This design was run with modified .lib files in place of the original ASAP7 PDK's. Gate delays, capacitances and power were changed (see the excerpt below), so these are not the results of the original ASAP7. The PDK's .lef, .gds and wire RC files are unchanged.

==> src/rtl/mips_pkg.sv <==
// rtl/mips_pkg.sv - shared constants and types for the register-file debug sequencer
package mips_pkg;

    localparam int NREGS = 32;
    localparam int AW    = 5;
    localparam int DW    = 32;

    localparam logic [AW-1:0] LAST_IDX = AW'(NREGS - 1);

    localparam logic MODE_DUMP  = 1'b0;
    localparam logic MODE_CLEAR = 1'b1;

    typedef enum logic [2:0] {
        ST_IDLE,
        ST_CLEAR,
        ST_ISSUE,
        ST_CAPTURE,
        ST_PRESENT,
        ST_DONE
    } dump_state_t;

endpackage

==> src/rtl/regfile_dumper_if.sv <==
// rtl/regfile_dumper_if.sv - register-file spare port plus dump stream bundle
// master: the sequencer (drives rf_addr/rf_we/rf_wd and the out_* word, takes rf_rd and out_ready)
// slave : register file and stream consumer side
interface regfile_dumper_if;
    import mips_pkg::*;

    logic [AW-1:0] rf_addr;
    logic          rf_we;
    logic [DW-1:0] rf_wd;
    logic [DW-1:0] rf_rd;

    logic          out_valid;
    logic          out_ready;
    logic [DW-1:0] out_data;
    logic [AW-1:0] out_index;
    logic          out_last;

    modport master (
        output rf_addr, rf_we, rf_wd, out_valid, out_data, out_index, out_last,
        input  rf_rd, out_ready
    );

    modport slave (
        input  rf_addr, rf_we, rf_wd, out_valid, out_data, out_index, out_last,
        output rf_rd, out_ready
    );

endinterface

==> src/rtl/regfile_dumper.sv <==
// rtl/regfile_dumper.sv - clears the register file or streams its contents out, one word per request
// Ports: clk; reset (async, active-low); start/mode request sampled in IDLE;
//        busy (not IDLE), done (one-cycle completion pulse);
//        bus (master): rf_addr/rf_we/rf_wd/rf_rd register-file port, out_* valid/ready dump stream
module regfile_dumper
    import mips_pkg::*;
(
    input  logic             clk,
    input  logic             reset,
    input  logic             start,
    input  logic             mode,
    output logic             busy,
    output logic             done,
    regfile_dumper_if.master bus
);

    dump_state_t   state, state_nx;
    logic [AW-1:0] idx, idx_nx;
    logic [DW-1:0] data_q;
    logic [AW-1:0] index_q;
    logic          last_q;

    always_ff @(posedge clk or negedge reset) begin
        if (!reset) begin
            state   <= ST_IDLE;
            idx     <= '0;
            data_q  <= '0;
            index_q <= '0;
            last_q  <= 1'b0;
        end else begin
            state <= state_nx;
            idx   <= idx_nx;
            // The register file answers the address issued last cycle; grab it here.
            if (state == ST_CAPTURE) begin
                data_q  <= bus.rf_rd;
                index_q <= idx;
                last_q  <= (idx == LAST_IDX);
            end
        end
    end

    always_comb begin
        state_nx = state;
        idx_nx   = idx;
        case (state)
            ST_IDLE: begin
                if (start) begin
                    idx_nx   = '0;
                    state_nx = (mode == MODE_CLEAR) ? ST_CLEAR : ST_ISSUE;
                end
            end
            ST_CLEAR: begin
                // idx parks on the last register rather than wrapping.
                if (idx == LAST_IDX) begin
                    state_nx = ST_DONE;
                end else begin
                    idx_nx = idx + 1'b1;
                end
            end
            ST_ISSUE:   state_nx = ST_CAPTURE;
            ST_CAPTURE: state_nx = ST_PRESENT;
            ST_PRESENT: begin
                if (bus.out_ready) begin
                    if (idx == LAST_IDX) begin
                        state_nx = ST_DONE;
                    end else begin
                        idx_nx   = idx + 1'b1;
                        state_nx = ST_ISSUE;
                    end
                end
            end
            ST_DONE:    state_nx = ST_IDLE;
            default:    state_nx = ST_IDLE;
        endcase
    end

    // rf_addr comes straight from the idx flop, so it only moves on clock edges.
    assign bus.rf_addr   = idx;
    assign bus.rf_we     = (state == ST_CLEAR);
    assign bus.rf_wd     = '0;
    assign bus.out_valid = (state == ST_PRESENT);
    assign bus.out_data  = data_q;
    assign bus.out_index = index_q;
    assign bus.out_last  = last_q && (state == ST_PRESENT);
    assign busy          = (state != ST_IDLE);
    assign done          = (state == ST_DONE);

endmodule

==> src/flat_wrapper.sv <==
// flat-port wrapper written by rule: the top's interface ports become plain ports
module regfile_dumper_flat import mips_pkg::*;
  (clk, reset, start, mode, busy, done, bus_rf_addr, bus_rf_we, bus_rf_wd, bus_out_valid, bus_out_data, bus_out_index, bus_out_last, bus_rf_rd, bus_out_ready);
  regfile_dumper_if bus_i ();
  input  logic clk;
  input  logic reset;
  input  logic start;
  input  logic mode;
  output logic busy;
  output logic done;
  output wire logic [$bits(bus_i.rf_addr)-1:0] bus_rf_addr;
  output wire logic [$bits(bus_i.rf_we)-1:0] bus_rf_we;
  output wire logic [$bits(bus_i.rf_wd)-1:0] bus_rf_wd;
  output wire logic [$bits(bus_i.out_valid)-1:0] bus_out_valid;
  output wire logic [$bits(bus_i.out_data)-1:0] bus_out_data;
  output wire logic [$bits(bus_i.out_index)-1:0] bus_out_index;
  output wire logic [$bits(bus_i.out_last)-1:0] bus_out_last;
  input wire logic [$bits(bus_i.rf_rd)-1:0] bus_rf_rd;
  input wire logic [$bits(bus_i.out_ready)-1:0] bus_out_ready;
  assign bus_rf_addr = bus_i.rf_addr;
  assign bus_rf_we = bus_i.rf_we;
  assign bus_rf_wd = bus_i.rf_wd;
  assign bus_out_valid = bus_i.out_valid;
  assign bus_out_data = bus_i.out_data;
  assign bus_out_index = bus_i.out_index;
  assign bus_out_last = bus_i.out_last;
  assign bus_i.rf_rd = bus_rf_rd;
  assign bus_i.out_ready = bus_out_ready;
  regfile_dumper u_core (.clk(clk), .reset(reset), .start(start), .mode(mode), .busy(busy), .done(done), .bus(bus_i));
endmodule
==> config.mk <==
export PLATFORM = asap7
export DESIGN_NAME = regfile_dumper_flat
export DESIGN_NICKNAME = d
export VERILOG_FILES = /design/src/rtl/mips_pkg.sv /design/src/rtl/regfile_dumper_if.sv /design/src/rtl/regfile_dumper.sv /design/src/flat_wrapper.sv
export SDC_FILE = /design/constraint.sdc
export NUM_CORES = 1
export LEC_CHECK = 0
export ABC_AREA = 1
export BUFFER_PORTS_ARGS = -buffer_cell BUFx2_ASAP7_75t_R
export CAP_MARGIN = 20
export CORE_MARGIN = 0.75
export CORE_UTILIZATION = 31
export CORNER = TC
export DETAILED_ROUTE_END_ITERATION = 7
export SLEW_MARGIN = 25
export SYNTH_ARGS = -nofsm -noshare
export SYNTH_HDL_FRONTEND = slang
export SYNTH_SLANG_ARGS = --single-unit
export TC_NLDM_LIB_FILES = /design/modified/asap7sc7p5t_AO_RVT_TT_nldm_211120.lib /design/modified/asap7sc7p5t_INVBUF_RVT_TT_nldm_220122.lib /design/modified/asap7sc7p5t_OA_RVT_TT_nldm_211120.lib /design/modified/asap7sc7p5t_SIMPLE_RVT_TT_nldm_211120.lib /design/modified/asap7sc7p5t_SEQ_RVT_TT_nldm_220123.lib
==> constraint.sdc <==
# times in ps, capacitances in fF
create_clock -name clk -period 280 [get_ports clk]
set_input_delay 56 -clock clk [delete_from_list [all_inputs] [get_ports clk]]
set_output_delay 56 -clock clk [all_outputs]
set_load 10 [all_outputs]
==> asap7_excerpts/config.mk <==
# Excerpt of asap7/config.mk
# The design's config.mk overrides what is set with ?=.
export DONT_USE_CELLS          = *x1p*_ASAP7* *xp*_ASAP7*
export DONT_USE_CELLS          += SDF* ICG*
export IO_PLACER_H             ?= M4
export IO_PLACER_V             ?= M5
export PLACE_DENSITY ?= 0.60
export MIN_ROUTING_LAYER       ?= M2
export MIN_CLK_ROUTING_LAYER   ?= M4
export MAX_ROUTING_LAYER       ?= M7
==> asap7_excerpts/tech.lef <==
# Excerpt of asap7/lef/asap7_tech_1x_201209.lef
LAYER M1
  TYPE ROUTING ;
  DIRECTION VERTICAL ;
  PITCH 0.036 ;
  WIDTH 0.018 ;
END M1
LAYER M2
  TYPE ROUTING ;
  DIRECTION HORIZONTAL ;
  WIDTH 0.018 ;
  PITCH 0.045 0.036 ;
END M2
LAYER M3
  TYPE ROUTING ;
  DIRECTION VERTICAL ;
  PITCH 0.036 ;
  WIDTH 0.018 ;
END M3
LAYER M4
  TYPE ROUTING ;
  DIRECTION HORIZONTAL ;
  PITCH 0.048 ;
  WIDTH 0.024 ;
END M4
LAYER M5
  TYPE ROUTING ;
  DIRECTION VERTICAL ;
  PITCH 0.048 ;
  WIDTH 0.024 ;
END M5
LAYER M6
  TYPE ROUTING ;
  DIRECTION HORIZONTAL ;
  PITCH 0.064 ;
  WIDTH 0.032 ;
END M6
LAYER M7
  TYPE ROUTING ;
  DIRECTION VERTICAL ;
  PITCH 0.064 ;
  WIDTH 0.032 ;
  TYPE ROUTING ;
  DIRECTION VERTICAL ;
END M7
# Excerpt of asap7/lef/asap7sc7p5t_28_R_1x_220121a.lef
SITE asap7sc7p5t
  CLASS CORE ;
  SIZE 0.054 BY 0.270 ;
END asap7sc7p5t
==> asap7_excerpts/setRC.tcl <==
# Excerpt of asap7/setRC.tcl
# kohm/um and fF/um, for estimates until the routed wires are extracted.
set_layer_rc -layer M2 -resistance 4.62311E-02 -capacitance 1.84542E-01
set_layer_rc -layer M3 -resistance 3.63251E-02 -capacitance 1.53955E-01
set_layer_rc -layer M4 -resistance 2.03083E-02 -capacitance 1.89434E-01
set_layer_rc -layer M5 -resistance 1.93005E-02 -capacitance 1.71593E-01
set_layer_rc -layer M6 -resistance 1.18619E-02 -capacitance 1.76146E-01
set_layer_rc -layer M7 -resistance 1.25311E-02 -capacitance 1.47030E-01
set_wire_rc -signal -resistance 3.23151E-02 -capacitance 1.73323E-01
set_wire_rc -clock -resistance 5.13971E-02 -capacitance 1.44549E-01
==> asap7_excerpts/modified/cells.lib <==
/* modified .lib: these are not the original PDK's values */
/* An excerpt, not the whole library; the values are the modified ones that the flow read. Cells:
   for some kinds of gate, the type with the most instances after synthesis of run 1. It also covers
   part of the worst setup path after synthesis of run 1. Some of that path's arcs have their delay
   table, with only the index points near the path's slews and loads. The other tables are samples,
   cut to their first index points. Units and nominal conditions, the same in each file, are given
   once. Everything else is left out. */
/* /design/modified/asap7sc7p5t_AO_RVT_TT_nldm_211120.lib (modified) */
library (asap7sc7p5t_AO_RVT_TT_nldm_211120) {
  delay_model : table_lookup;
  capacitive_load_unit (1,ff);
  leakage_power_unit : "1pW";
  time_unit : "1ps";
  voltage_unit : "1V";
  input_threshold_pct_fall : 50;
  input_threshold_pct_rise : 50;
  nom_voltage : 0.7;
  output_threshold_pct_fall : 50;
  output_threshold_pct_rise : 50;
  slew_lower_threshold_pct_fall : 10;
  slew_lower_threshold_pct_rise : 10;
  slew_upper_threshold_pct_fall : 90;
  slew_upper_threshold_pct_rise : 90;
  lu_table_template (delay_template_7x7_x1) {
    variable_1 : input_net_transition;
    variable_2 : total_output_net_capacitance;
  }
  power_lut_template (power_template_7x7_x1) {
    variable_1 : input_transition_time;
    variable_2 : total_output_net_capacitance;
  }
  cell (AO21x1_ASAP7_75t_R) {
    area : 0.08748;
    leakage_power () {
      value : 156.52;
    }
    pin (Y) {
      direction : output;
      function : "(A1 * A2) + (B)";
      timing () {
        related_pin : "A1";
        timing_sense : positive_unate;
        timing_type : combinational;
        cell_rise (delay_template_7x7_x1) {
          index_1 ("5, 10, 20");
          index_2 ("0.72, 1.44");
          values ( \
            "21.877, 26.171", \
            "23.3307, 27.6225", \
            "26.0009, 30.2973" \
          );
        }
      }
      internal_power () {
        related_pin : "B";
        when : "(!A1 * !A2)";
        rise_power (power_template_7x7_x1) {
          index_1 ("5, 10, 20");
          index_2 ("0.72, 1.44, 2.88");
          values ( \
            "0.0808576, 0.0841008, 0.086756", \
            "0.0775296, 0.0805896, 0.0833424", \
            "0.0742688, 0.0768478, 0.0803216" \
          );
        }
      }
    }
    pin (A1) {
      direction : input;
      capacitance : 0.600507;
    }
    pin (A2) {
      direction : input;
      capacitance : 0.615622;
    }
    pin (B) {
      direction : input;
      capacitance : 0.616396;
    }
  }
}
/* /design/modified/asap7sc7p5t_INVBUF_RVT_TT_nldm_220122.lib (modified) */
library (asap7sc7p5t_INVBUF_RVT_TT_nldm_211120) {
  lu_table_template (delay_template_7x7_x1) {
    variable_1 : input_net_transition;
    variable_2 : total_output_net_capacitance;
  }
  cell (BUFx2_ASAP7_75t_R) {
    area : 0.0729;
    leakage_power () {
      value : 158.254;
    }
    pin (Y) {
      direction : output;
      function : "A";
      timing () {
        related_pin : "A";
        timing_sense : positive_unate;
        timing_type : combinational;
        cell_rise (delay_template_7x7_x1) {
          index_1 ("5, 10, 20");
          index_2 ("1.44, 2.88");
          values ( \
            "15.0824, 18.0353", \
            "16.6656, 19.5565", \
            "19.5428, 22.4532" \
          );
        }
      }
    }
    pin (A) {
      direction : input;
      capacitance : 0.523593;
    }
  }
  cell (INVx1_ASAP7_75t_R) {
    area : 0.04374;
    leakage_power () {
      value : 60.3674;
    }
    pin (Y) {
      direction : output;
      function : "!A";
    }
    pin (A) {
      direction : input;
      capacitance : 0.905095;
    }
  }
  cell (INVx2_ASAP7_75t_R) {
    area : 0.05832;
    pin (Y) {
      direction : output;
      function : "!A";
      timing () {
        related_pin : "A";
        timing_sense : negative_unate;
        timing_type : combinational;
        cell_rise (delay_template_7x7_x1) {
          index_1 ("20, 40");
          index_2 ("11.52, 23.04");
          values ( \
            "30.1861, 51.4871", \
            "37.2242, 58.4485" \
          );
        }
      }
    }
    pin (A) {
      direction : input;
      capacitance : 1.7415;
    }
  }
}
/* /design/modified/asap7sc7p5t_OA_RVT_TT_nldm_211120.lib (modified) */
library (asap7sc7p5t_OA_RVT_TT_nldm_211120) {
  lu_table_template (delay_template_7x7_x1) {
    variable_1 : input_net_transition;
    variable_2 : total_output_net_capacitance;
  }
  cell (OAI21x1_ASAP7_75t_R) {
    area : 0.11664;
    leakage_power () {
      value : 247.95;
    }
    pin (Y) {
      direction : output;
      function : "(!A1 * !A2) + (!B)";
      timing () {
        related_pin : "A2";
        timing_sense : negative_unate;
        timing_type : combinational;
        cell_rise (delay_template_7x7_x1) {
          index_1 ("20, 40, 80");
          index_2 ("0.72, 1.44, 2.88");
          values ( \
            "11.6098, 14.1111, 18.742", \
            "14.5721, 17.5578, 22.8848", \
            "18.7824, 22.4272, 29.129" \
          );
        }
      }
    }
    pin (A1) {
      direction : input;
      capacitance : 1.22364;
    }
    pin (A2) {
      direction : input;
      capacitance : 1.04775;
    }
    pin (B) {
      direction : input;
      capacitance : 1.37576;
    }
  }
}
/* /design/modified/asap7sc7p5t_SIMPLE_RVT_TT_nldm_211120.lib (modified) */
library (asap7sc7p5t_SIMPLE_RVT_TT_nldm_211120) {
  lu_table_template (delay_template_7x7_x1) {
    variable_1 : input_net_transition;
    variable_2 : total_output_net_capacitance;
  }
  power_lut_template (power_template_7x7_x1) {
    variable_1 : input_transition_time;
    variable_2 : total_output_net_capacitance;
  }
  cell (AND3x1_ASAP7_75t_R) {
    area : 0.08748;
    leakage_power () {
      value : 152.148;
    }
    pin (Y) {
      direction : output;
      function : "(A * B * C)";
    }
    pin (A) {
      direction : input;
      capacitance : 0.754886;
    }
    pin (B) {
      direction : input;
      capacitance : 0.707859;
    }
    pin (C) {
      direction : input;
      capacitance : 0.706931;
    }
  }
  cell (AND3x2_ASAP7_75t_R) {
    area : 0.10206;
    pin (Y) {
      direction : output;
      function : "(A * B * C)";
      timing () {
        related_pin : "C";
        timing_sense : positive_unate;
        timing_type : combinational;
        cell_rise (delay_template_7x7_x1) {
          index_1 ("40, 80");
          index_2 ("2.88, 5.76");
          values ( \
            "30.1691, 35.6636", \
            "34.1674, 39.7707" \
          );
        }
      }
    }
    pin (A) {
      direction : input;
      capacitance : 0.755786;
    }
    pin (B) {
      direction : input;
      capacitance : 0.70503;
    }
    pin (C) {
      direction : input;
      capacitance : 0.747666;
    }
  }
  cell (NAND2x1_ASAP7_75t_R) {
    area : 0.08748;
    leakage_power () {
      value : 150.539;
    }
    pin (Y) {
      direction : output;
      function : "(!A) + (!B)";
      timing () {
        related_pin : "B";
        timing_sense : negative_unate;
        timing_type : combinational;
        cell_rise (delay_template_7x7_x1) {
          index_1 ("5, 10, 20");
          index_2 ("0.72, 1.44");
          values ( \
            "9.34509, 12.7457", \
            "11.2798, 14.6171", \
            "14.7723, 18.6257" \
          );
        }
      }
    }
    pin (A) {
      direction : input;
      capacitance : 1.03969;
    }
    pin (B) {
      direction : input;
      capacitance : 1.03985;
    }
  }
  cell (NOR2x1_ASAP7_75t_R) {
    area : 0.08748;
    leakage_power () {
      value : 149.354;
    }
    pin (Y) {
      direction : output;
      function : "(!A * !B)";
      timing () {
        related_pin : "A";
        timing_sense : negative_unate;
        timing_type : combinational;
        cell_rise (delay_template_7x7_x1) {
          index_1 ("5, 10, 20");
          index_2 ("0.72, 1.44, 2.88");
          values ( \
            "7.12204, 9.27502, 13.5164", \
            "8.27587, 10.4459, 14.7093", \
            "10.1078, 12.5224, 16.8088" \
          );
        }
      }
      internal_power () {
        related_pin : "B";
        rise_power (power_template_7x7_x1) {
          index_1 ("5, 10");
          index_2 ("0.72, 1.44");
          values ( \
            "0.175622, 0.179064", \
            "0.170054, 0.175351" \
          );
        }
      }
    }
    pin (A) {
      direction : input;
      capacitance : 1.21165;
    }
    pin (B) {
      direction : input;
      capacitance : 1.23079;
    }
  }
  cell (OR3x1_ASAP7_75t_R) {
    area : 0.08748;
    leakage_power () {
      value : 202.512;
    }
    pin (Y) {
      direction : output;
      function : "(A) + (B) + (C)";
      timing () {
        related_pin : "A";
        timing_sense : positive_unate;
        timing_type : combinational;
        cell_rise (delay_template_7x7_x1) {
          index_1 ("5, 10, 20");
          index_2 ("0.72, 1.44, 2.88");
          values ( \
            "11.5751, 14.2375, 19.2972", \
            "13.0329, 15.6904, 20.758", \
            "15.5342, 18.1981, 23.2713" \
          );
        }
      }
    }
    pin (A) {
      direction : input;
      capacitance : 0.579679;
    }
    pin (B) {
      direction : input;
      capacitance : 0.542001;
    }
    pin (C) {
      direction : input;
      capacitance : 0.542281;
    }
  }
  cell (TIEHIx1_ASAP7_75t_R) {
    area : 0.04374;
    leakage_power () {
      value : 0.964516;
    }
    pin (H) {
      direction : output;
      function : "1";
    }
  }
  cell (XOR2x2_ASAP7_75t_R) {
    area : 0.16038;
    leakage_power () {
      value : 569.522;
    }
    pin (Y) {
      direction : output;
      function : "(A * !B) + (!A * B)";
      timing () {
        related_pin : "A";
        timing_sense : positive_unate;
        timing_type : combinational;
        when : "!B";
        cell_rise (delay_template_7x7_x1) {
          index_1 ("5, 10");
          index_2 ("1.44, 2.88");
          values ( \
            "20.1577, 23.5763", \
            "21.2133, 24.6296" \
          );
        }
      }
    }
    pin (A) {
      direction : input;
      capacitance : 1.30759;
    }
    pin (B) {
      direction : input;
      capacitance : 1.38028;
    }
  }
}
/* /design/modified/asap7sc7p5t_SEQ_RVT_TT_nldm_220123.lib (modified) */
library (asap7sc7p5t_SEQ_RVT_TT_nldm_220123) {
  lu_table_template (delay_template_7x7) {
    variable_1 : input_net_transition;
    variable_2 : total_output_net_capacitance;
  }
  power_lut_template (passive_power_template_7x1) {
    variable_1 : input_transition_time;
  }
  cell (DFFASRHQNx1_ASAP7_75t_R) {
    area : 0.37908;
    leakage_power () {
      value : 562.682;
    }
    pin (QN) {
      direction : output;
      function : "IQN";
      timing () {
        related_pin : "CLK";
        timing_sense : non_unate;
        timing_type : rising_edge;
        cell_fall (delay_template_7x7) {
          index_1 ("5, 10, 20");
          index_2 ("1.44, 2.88");
          values ( \
            "74.4102, 86.0366", \
            "76.6181, 88.2501", \
            "80.9176, 92.5519" \
          );
        }
      }
    }
    pin (CLK) {
      direction : input;
      capacitance : 0.449012;
      internal_power () {
        when : "(!D * !RESETN * !SETN * !QN)";
        rise_power (passive_power_template_7x1) {
          index_1 ("5, 10, 20");
          values ( \
            "0.309736, 0.306365, 0.300704" \
          );
        }
      }
    }
    pin (D) {
      direction : input;
      capacitance : 0.544829;
    }
    pin (RESETN) {
      direction : input;
      capacitance : 0.717596;
    }
    pin (SETN) {
      direction : input;
      capacitance : 1.04707;
    }
    ff (IQN,IQNN) {
      clear : "!SETN";
      clocked_on : "CLK";
      next_state : "!D";
      preset : "!RESETN";
    }
  }
}
The following results are with the modified .lib, not the original.
# After elaboration in Yosys (flattened, before gate mapping)
# Index checks and enable logic that the tools add are counted.
# totals
regBits	46
output_inout_bits	79
inputBits	37
wordCells	31
# classes
reduce_logical	6
n_eq_ne	9
mux	10
add_sub_neg	1
# op_table
op	n
$mux 5	3
$pmux 3 s5	1
$pmux 5 s3	1
$mux 3	4
$eq 3x2->1 const B	2
$eq 3x3->1 const B	2
$reduce_and 3->1	2
$reduce_bool 3->1	2
$add 5x1->5 const B	1
$eq 5x5->1 const B	1
$ne 2x1->1 const B	2
$eq 3x1->1 const B	1
$logic_not 3->1	1
$mux 2	1
$ne 2x2->1 const B	1
$logic_and 1x1->1	1

# Longest topological paths before layout
# Gate-level depths: netlist of run 1.
# logic_depth
ltp_word	4
ltp_mapped	8
mapped_depth_nobuf	7

# Least setup slack after synthesis of run 1
# Ideal clock, no wire load.
# synth_timing
kind	reg-to-reg
start	reg u_core.idx[2], in the netlist u_core.bus.rf_addr[2]
end	reg u_core.state[2]
t_arrival_ps	221.6
path_buffers	0
setup_ps	28.5
path_slack_ps	29.9
path_stages_with_launch	7
required_time_ps	251.5
path_cell_list	DFFASRHQNx1 -> INVx2 -> AND3x2 -> INVx1 -> NAND2x1 -> NAND2x1 -> OAI21x1
# synth_via
elab_chain_len	4
word_cells_on_any_way	6
cone_classes	eq/ne (2); mux (3); reduce/logical (1)
# synth_lines
item	line	rtl
start, declared	regfile_dumper.sv:18	logic [AW-1:0] idx, idx_nx;
start signal, assigned	regfile_dumper.sv:32	idx <= idx_nx;
$eq 5x5->1 *	regfile_dumper.sv:54, regfile_dumper.sv:64	
$mux 3	regfile_dumper.sv:64	if (idx == LAST_IDX) begin
$mux 3	regfile_dumper.sv:63	if (bus.out_ready) begin
$pmux 3 s5	regfile_dumper.sv:45	case (state)
end signal, assigned	regfile_dumper.sv:31	state <= state_nx;
end, declared	regfile_dumper.sv:17	dump_state_t state, state_nx;
# Mark *: on every way between the ends. The rest lies on a longest branch, timed or not. The select of a mux whose other input is x is not followed.
# A chain may end at the register's enable or synchronous reset.

# Final worst setup path of run 1
# layout_timing
start	reg u_core.state[1]
end	reg u_core.data_q[18], in the netlist u_core.bus.out_data[18]
# layout_via
elab_chain_len	1
# layout_lines
item	line	rtl
$eq 3x2->1	regfile_dumper.sv:34	if (state == ST_CAPTURE) begin
end signal, assigned	regfile_dumper.sv:35	data_q <= bus.rf_rd;
end, declared	regfile_dumper.sv:19	logic [DW-1:0] data_q;
# No other way between the ends.

# Use of the excerpt's cells after synthesis of run 1
# synth_cells_by_type
cell_type	n	total_area_um2
NOR2x1	50	4.374
INVx1	50	2.187
DFFASRHQNx1	46	17.438
BUFx2	32	2.333
AO21x1	28	2.449
AND3x1	10	0.875
OAI21x1	8	0.933
NAND2x1	8	0.700
XOR2x2	3	0.481
OR3x1	2	0.175
INVx2	2	0.117
AND3x2	1	0.102
TIEHIx1	1	0.044
other types (13)	36	4.316
all cells	277	36.523

# Worst setup path after synthesis of run 1, arc by arc
# Ideal clock, no wire load.
# synth_path_start
kind	reg-to-reg
launch_clock_arrival_ps	0.0
# synth_arcs
cell_type	arc	edge_in_out	in_slew_ps	load_cap_fF	cell_delay_ps	out_arrival_ps
DFFASRHQNx1	CLK->QN	rise->fall	0.0	1.74	74.6	74.6
INVx2	A->Y	fall->rise	38.3	15.22	43.4	118.1
AND3x2	C->Y	rise->rise	66.6	5.10	37.1	155.2
INVx1	A->Y	rise->fall	24.3	2.08	15.7	170.9
NAND2x1	B->Y	fall->rise	18.1	1.04	15.8	186.7
NAND2x1	B->Y	rise->fall	24.9	3.31	22.6	209.3
OAI21x1	A2->Y	fall->rise	29.4	0.54	12.3	221.6
# synth_capture
t_arrival_ps	221.6
required_time_ps	251.5
path_slack_ps	29.9

The following results are with the modified .lib, not the original.
==> results.tsv, run 1 <==
stage	metric	value	unit
logic_synthesis	largest family of logic cells by synthesized area	simple AND/OR/NAND/NOR gates	
drt	via count	2542	
logic_synthesis	syn_area_per_cell	0.132	um2
power_and_ir_drop	peak supply drop	0.00837	V
setup_path	Critical Path Most Common Cell	BUFx3	
logic_synthesis	Seq/Total Area, Yosys	0.477	
setup_path	Crit. End Element	register	
drt	Final ANT Viol Nets	0	
sta	clock skew	3.27	ps
setup_path	largest stage delay on the critical path	82	ps
sta	Slew HR	0.438	
setup_path	Worst EP required	307	ps
logic_synthesis	post-synthesis adder-cell area fraction	0	
grt	vias in the first global route	2598	
sta	unrepaired setup endpoints after global routing	yes	
finish	Antenna Cells	0	
sta	Tmin final	292	ps
sta	final max-slew violation count	0	
run	max-cap violation count	0	
placed_design	DP Cell Count	477	
setup_path	RR Startpoint	u_core.state[1]	
setup_path	reg-to-reg endpoint	u_core.bus.out_data[18]	
hold_path	HP Class	input pin to async pin	
die	Die Ht	12.4	um
placed_design	HPWL after detailed placement	514	um
die	Initial Util	0.321	
drt	DR iter-0 viols	50	
finish	Syn-to-layout area delta	31.9	%
sta	Worst Tran Pin Value	180	ps
logic_synthesis	post-synthesis cell type count	26	
die	Core Area	114	um2
sta	Fmax	3420	MHz
clocking	Num CTS Buffers	5	
logic_synthesis	Yosys reg bits	46	
clocking	CTS tree	done	
finish	Final Util	0.423	
sta	Hold WS	21.1	ps
sta	Final period util	1.04	
setup_path	reg2reg setup slack	-12	ps
logic_synthesis	Synth area leader	DFFASRHQNx1	
finish	share of cells above drive strength 1	0.340	
power_and_ir_drop	Gate power share	0.643	
logic_synthesis	XOR/XNOR share of the synthesized area	0.0132	
die	FP Rows	39	
die	io pins	116	
finish	storage element area	17.4	um2
power_and_ir_drop	Pwr Density	29900	mW/mm2
sta	Final setup viols	13	
die	Die X	12.4	um
drt	DRC viols	0	
setup_path	crit path cell chain	BUFx3, BUFx3, INVx1, AND3x1, BUFx24, AO21x2	
finish	Final nets	461	
grt	grt ovf	0	
clocking	# clock sinks	46	
outcome	status	finished with violations	
finish	Layout fillers	611	
logic_synthesis	synth top area cells	DFFASRHQNx1 48%, NOR2x1 12%, AO21x1 6.7%	
setup_path	startpoint types	register	
sta	final hold violations	0	
sta	setup ws final	-12.2	ps
power_and_ir_drop	design internal power	0.697	mW
drt	Vias/cell	5.06	
setup_path	WP buf/inv	4	
die	DIE AREA	153	um2
power_and_ir_drop	Leakage Power	48.8	nW
finish	final cell count without fillers	502	
logic_synthesis	Gate Count Post-Synth	277	
drt	routed wire length per instance	1.39	um
setup_path	Worst Path Max Fanout	50	
placed_design	# port buffers	83	
clocking	CTS max path bufs	2	
clocking	latest clock arrival within the worst-skew pair	50	ps
logic_synthesis	post-synthesis compound-gate area fraction	0.133	
clocking	CTS Root Cell	BUFx4	
setup_path	CP arrival	319	ps
grt	first-pass GRT wire length	1120	um
outcome	failing checks	setup timing	
logic_synthesis	simple-gate portion of the synthesized area	0.199	
placed_design	placer congestion estimate	0.532	
placed_design	dpl ws	6.15	ps
logic_synthesis	Synth warnings	1	
drt	drt total wl	700	um
clocking	htree depth	2	
grt	largest net degree at the start of global routing	51	
grt	aggregate global-route resource usage	0.0559	
power_and_ir_drop	Switch Pwr	0.744	mW
clocking	clock slew at reported path FFs	21	ps
power_and_ir_drop	switching share of power	0.516	
drt	drt first pass iters	2	
logic_synthesis	top cell type's share of synthesized area	0.477	
finish	area of the multi-input gates	12.8	um2
setup_path	reg2reg path depth	6	
setup_path	slowest CP cell	DFFASRHQNx1	
power_and_ir_drop	Seq pwr share	0.290	
power_and_ir_drop	Clk network pwr share	0.067	
logic_synthesis	Post-Synthesis Cell Area	36.5	um2
sta	setup TNS	-103	ps
setup_path	critical path type	register to register	
setup_path	CP delay by family, top	flip-flops	
worst max path at each step:
stage,start,endpoint,slack [ps],cells after the start
after CTS,u_core.state[2],done,-0.09,4
after global placement,u_core.state[1],bus_out_last,9,4
after floorplan,u_core.bus.rf_addr[2],u_core.state[2],30,6
after detailed placement,u_core.state[1],bus_out_last,6,4
after global routing,u_core.state[0],bus_out_last,-7,5
final,u_core.state[1],u_core.bus.out_data[18],-12,6
synth_stat cells:
cell and instances:
BUFx4f 4, NOR2x1 50, OAI21x1 8, AND2x2 3, NOR3x1 3, TIEHIx1 1
AND3x1 10, OR3x1 2, AOI21x1 1, XOR2x2 3, INVx2 2, BUFx6f 3
AND3x2 1, INVx1 50, AO21x2 10, TIELOx1 1, BUFx12f 2, DFFASRHQNx1 46
NOR2x2 1, NAND2x1 8, NAND2x2 1, OA211x2 1, BUFx2 32, BUFx3 4
OA21x2 2, AO21x1 28
final cells by class:
class | count | area share
inverters | 52 | 0.0484
tie cells | 78 | 0.0708
multi-input cells | 132 | 0.266
well taps | 78 | 0.0472
repair buffers | 109 | 0.192
clock buffers | 7 | 0.0136
flip-flops and latches | 46 | 0.362
logic make-up after synthesis:
logic type / after synthesis
xor gates and xnor gates: 3
DFF: 46
buffers and inverters: 97
other: 2
AOI/OAI and AO/OA: 50
and+or+nand+nor: 79
stage by stage:
| stage | cell area [um2] | total power [mW] |
|---|---|---|
| 3_5_place_dp | 45.2 | 1.27 |
| 5_1_grt | 48.2 | 1.49 |
| 4_1_cts | 47.2 | 1.41 |
| 6_report | 48.2 | 1.44 |
| 2_1_floorplan | 39.8 | 1.14 |
| 3_3_place_gp | 45.2 | 1.27 |
routing by layer:
layer  vias up  global-route usage  routed length [um]
M1        1013                   -                   -
M2        1300               0.112                 253
M3         160               0.112                 326
M4          69              0.0267                  73
M5           0              0.0241                  47
M6           0                   0                   0
M7           -                   0                   0
power groups by stage:
stage | Combinational, mW | Clock [mW] | Sequential [mW]
floorplan | 0.720 | 0 | 0.423
global placement | 0.843 | 0 | 0.427
detailed placement | 0.845 | 0 | 0.429
CTS | 0.890 | 0.100 | 0.420
global route | 0.958 | 0.105 | 0.424
finish | 0.926 | 0.0961 | 0.418
placed cells by master, fill, tap and decap left out, types with 8 or more instances in the layout:
| cell | Yosys | routed |
|---|---|---|
| NOR2x1 | 50 | 50 |
| DFFASRHQNx1 | 46 | 46 |
| TIEHIx1 | 1 | 46 |
| AO21x2 | 10 | 10 |
| AO21x1 | 28 | 28 |
| INVx1 | 50 | 48 |
| BUFx3 | 4 | 22 |
| BUFx2 | 32 | 81 |
| AND3x1 | 10 | 8 |
| NAND2x1 | 8 | 8 |
| OAI21x1 | 8 | 8 |
| TIELOx1 | 1 | 32 |
registers in the layout (all words and copies together), names as in the netlist:
signal	cells
u_core.bus.out_data	32
u_core.bus.out_index	5
u_core.bus.rf_addr	5
u_core.state	3
u_core.last_q	1
timing repair:
action / CTS / global route
setup buffers: 10 / 8
pin swaps: 2 / 2
hold buffers: 0 / 0
endpoints found under the setup margin: 6 / 7
resized for setup: 16 / 5
(Power assumes the default switching activity.)
==> run 2, diff against run 1 <==
CORE_UTILIZATION = 50   (was 31)
PLACE_DENSITY = 0.82   (was unset)
The following results are with the modified .lib, not the original.
==> run 2 against run 1 <==
Compared with the run above: the run still ends with setup timing unresolved; sequential share of layout area down 0.23 points; critical path depth shrank 2; clock power fell by 1%; die area shrank 34%; combinational power up 2.6%; design area is 0.64% higher; wire length grew 1.1%; core utilization is 26 points higher; critical path type is now register to output pin.
==> results.tsv, run 2 (synthesis results as in run 1) <==
stage	metric	value	unit
finish	commonest non-fill, non-tap cell in the layout	BUFx2	
finish	Final Util	0.679	
die	Core Area	71.4	um2
placed_design	dpl ws	15.4	ps
power_and_ir_drop	design internal power	0.709	mW
sta	setup ws final	-1.41	ps
drt	via count	2606	
clocking	CTS max path bufs	2	
sta	unrepaired setup endpoints after global routing	yes	
finish	Syn-to-layout area delta	32.7	%
setup_path	CP delay by family, top	flip-flops	
finish	storage element area	17.4	um2
sta	final max-slew violation count	0	
grt	largest net degree at the start of global routing	47	
power_and_ir_drop	Clk network pwr share	0.065	
power_and_ir_drop	peak supply drop	0.00603	V
power_and_ir_drop	Switch Pwr	0.753	mW
drt	DRC viols	0	
grt	first-pass GRT wire length	1090	um
power_and_ir_drop	Seq pwr share	0.286	
setup_path	Worst EP required	224	ps
die	Initial Util	0.511	
drt	Vias/cell	5.33	
clocking	htree depth	2	
sta	setup TNS	-1.41	ps
clocking	clock slew at reported path FFs	34	ps
clocking	Num CTS Buffers	5	
clocking	# clock sinks	46	
outcome	status	finished with violations	
finish	Layout fillers	379	
sta	Hold WS	21.1	ps
grt	grt ovf	0	
setup_path	startpoint types	register	
run	max-cap violation count	0	
clocking	latest clock arrival within the worst-skew pair	47	ps
power_and_ir_drop	switching share of power	0.515	
placed_design	DP Cell Count	461	
finish	Antenna Cells	0	
setup_path	Crit. End Element	output pin	
finish	max reg flops	32	
finish	Final nets	463	
setup_path	CP arrival	225	ps
die	FP Rows	31	
power_and_ir_drop	Gate power share	0.649	
die	io pins	116	
grt	vias in the first global route	2559	
placed_design	# port buffers	83	
drt	drt first pass iters	3	
setup_path	critical path type	register to output pin	
sta	Final setup viols	1	
sta	Tmin final	281	ps
finish	post-route cell area	48.5	um2
sta	final hold violations	0	
sta	Fmax	3550	MHz
sta	Worst Tran Pin Value	169	ps
setup_path	crit path cell chain	BUFx3, AND3x4, INVx2, BUFx6f	
sta	clock skew	4.62	ps
drt	routed wire length per instance	1.45	um
drt	drt total wl	708	um
setup_path	largest stage delay on the critical path	98	ps
grt	aggregate global-route resource usage	0.0827	
finish	share of cells above drive strength 1	0.347	
clocking	CTS Root Cell	BUFx2	
sta	Final period util	1.01	
placed_design	placer congestion estimate	0.544	
die	Die Ht	10.0	um
placed_design	Area after DPL	44.7	um2
sta	Slew HR	0.471	
clocking	hold buffers post-CTS	0	
finish	area of the multi-input gates	13.0	um2
outcome	failing checks	setup timing	
hold_path	HP Class	input pin to register	
placed_design	HPWL after detailed placement	508	um
setup_path	Worst Path Max Fanout	5	
power_and_ir_drop	Leakage Power	50.7	nW
setup_path	WP buf/inv	3	
finish	most frequent cells in the layout	85 x BUFx2, 50 x NOR2x1, 49 x INVx1	
drt	DR iter-0 viols	41	
finish	final cell count without fillers	489	
clocking	CTS tree	done	
drt	Final ANT Viol Nets	0	
power_and_ir_drop	Tot Pwr	1.46	mW
die	Die X	10.0	um
die	DIE AREA	101	um2
power_and_ir_drop	Pwr Density	30200	mW/mm2
setup_path	slowest CP cell	DFFASRHQNx1	
[run 2: layout make-up]
cell class,count,area share
clock inverter,1,0.000903
tie,78,0.0704
inverter,52,0.0484
sequential,46,0.360
timing repair buffer,111,0.202
multi-input combinational,132,0.268
tap,62,0.0373
clock buffer,7,0.0132
[run 2: routing by layer]
layer,GRT usage,vias to the layer above,wire [um]
M7,0,-,0
M6,0,0,0
M5,0.0418,0,51
M4,0.0315,66,90
M3,0.166,194,334
M2,0.168,1328,231
M1,-,1018,-
[run 2: timing repair]
item,CTS,global route
endpoints found under the hold margin,0,0
resized for setup,18,8
setup buffers,7,12
pin swaps,2,21
gates cloned,0,1
endpoints found under the setup margin,6,45
[run 2: final timing paths]
check / start / endpoint / slack, ps / cells past startpoint
max in group asynchronous: reset / u_core.bus.out_index[1] / 220 / 1
hold / removal: start / u_core.bus.rf_addr[4] / 21 / 3
setup reg to reg: u_core.state[1] / u_core.bus.out_data[4] / 3 / 6
setup / recovery: u_core.state[1] / busy / -1 / 4
min in group asynchronous: reset / u_core.bus.out_data[13] / 22 / 1
hold reg to reg: u_core.bus.rf_addr[3] / u_core.bus.rf_addr[3] / 90 / 3
[run 2: worst register-to-register path, stage by stage (launching register included)]
cell and delay [ps]:
DFFASRHQNx1 98, BUFx3 32, BUFx3 20, INVx1 13, AND3x4 29, BUFx12f 23, AO21x1 40
[run 2: power by group through the flow]
stage	registers [mW]	clock network (mW)	logic [mW]
3_5_place_dp	0.429	0	0.845
5_1_grt	0.424	0.101	0.982
3_3_place_gp	0.427	0	0.837
4_1_cts	0.419	0.0963	0.889
6_report	0.418	0.0950	0.950
2_1_floorplan	0.423	0	0.720
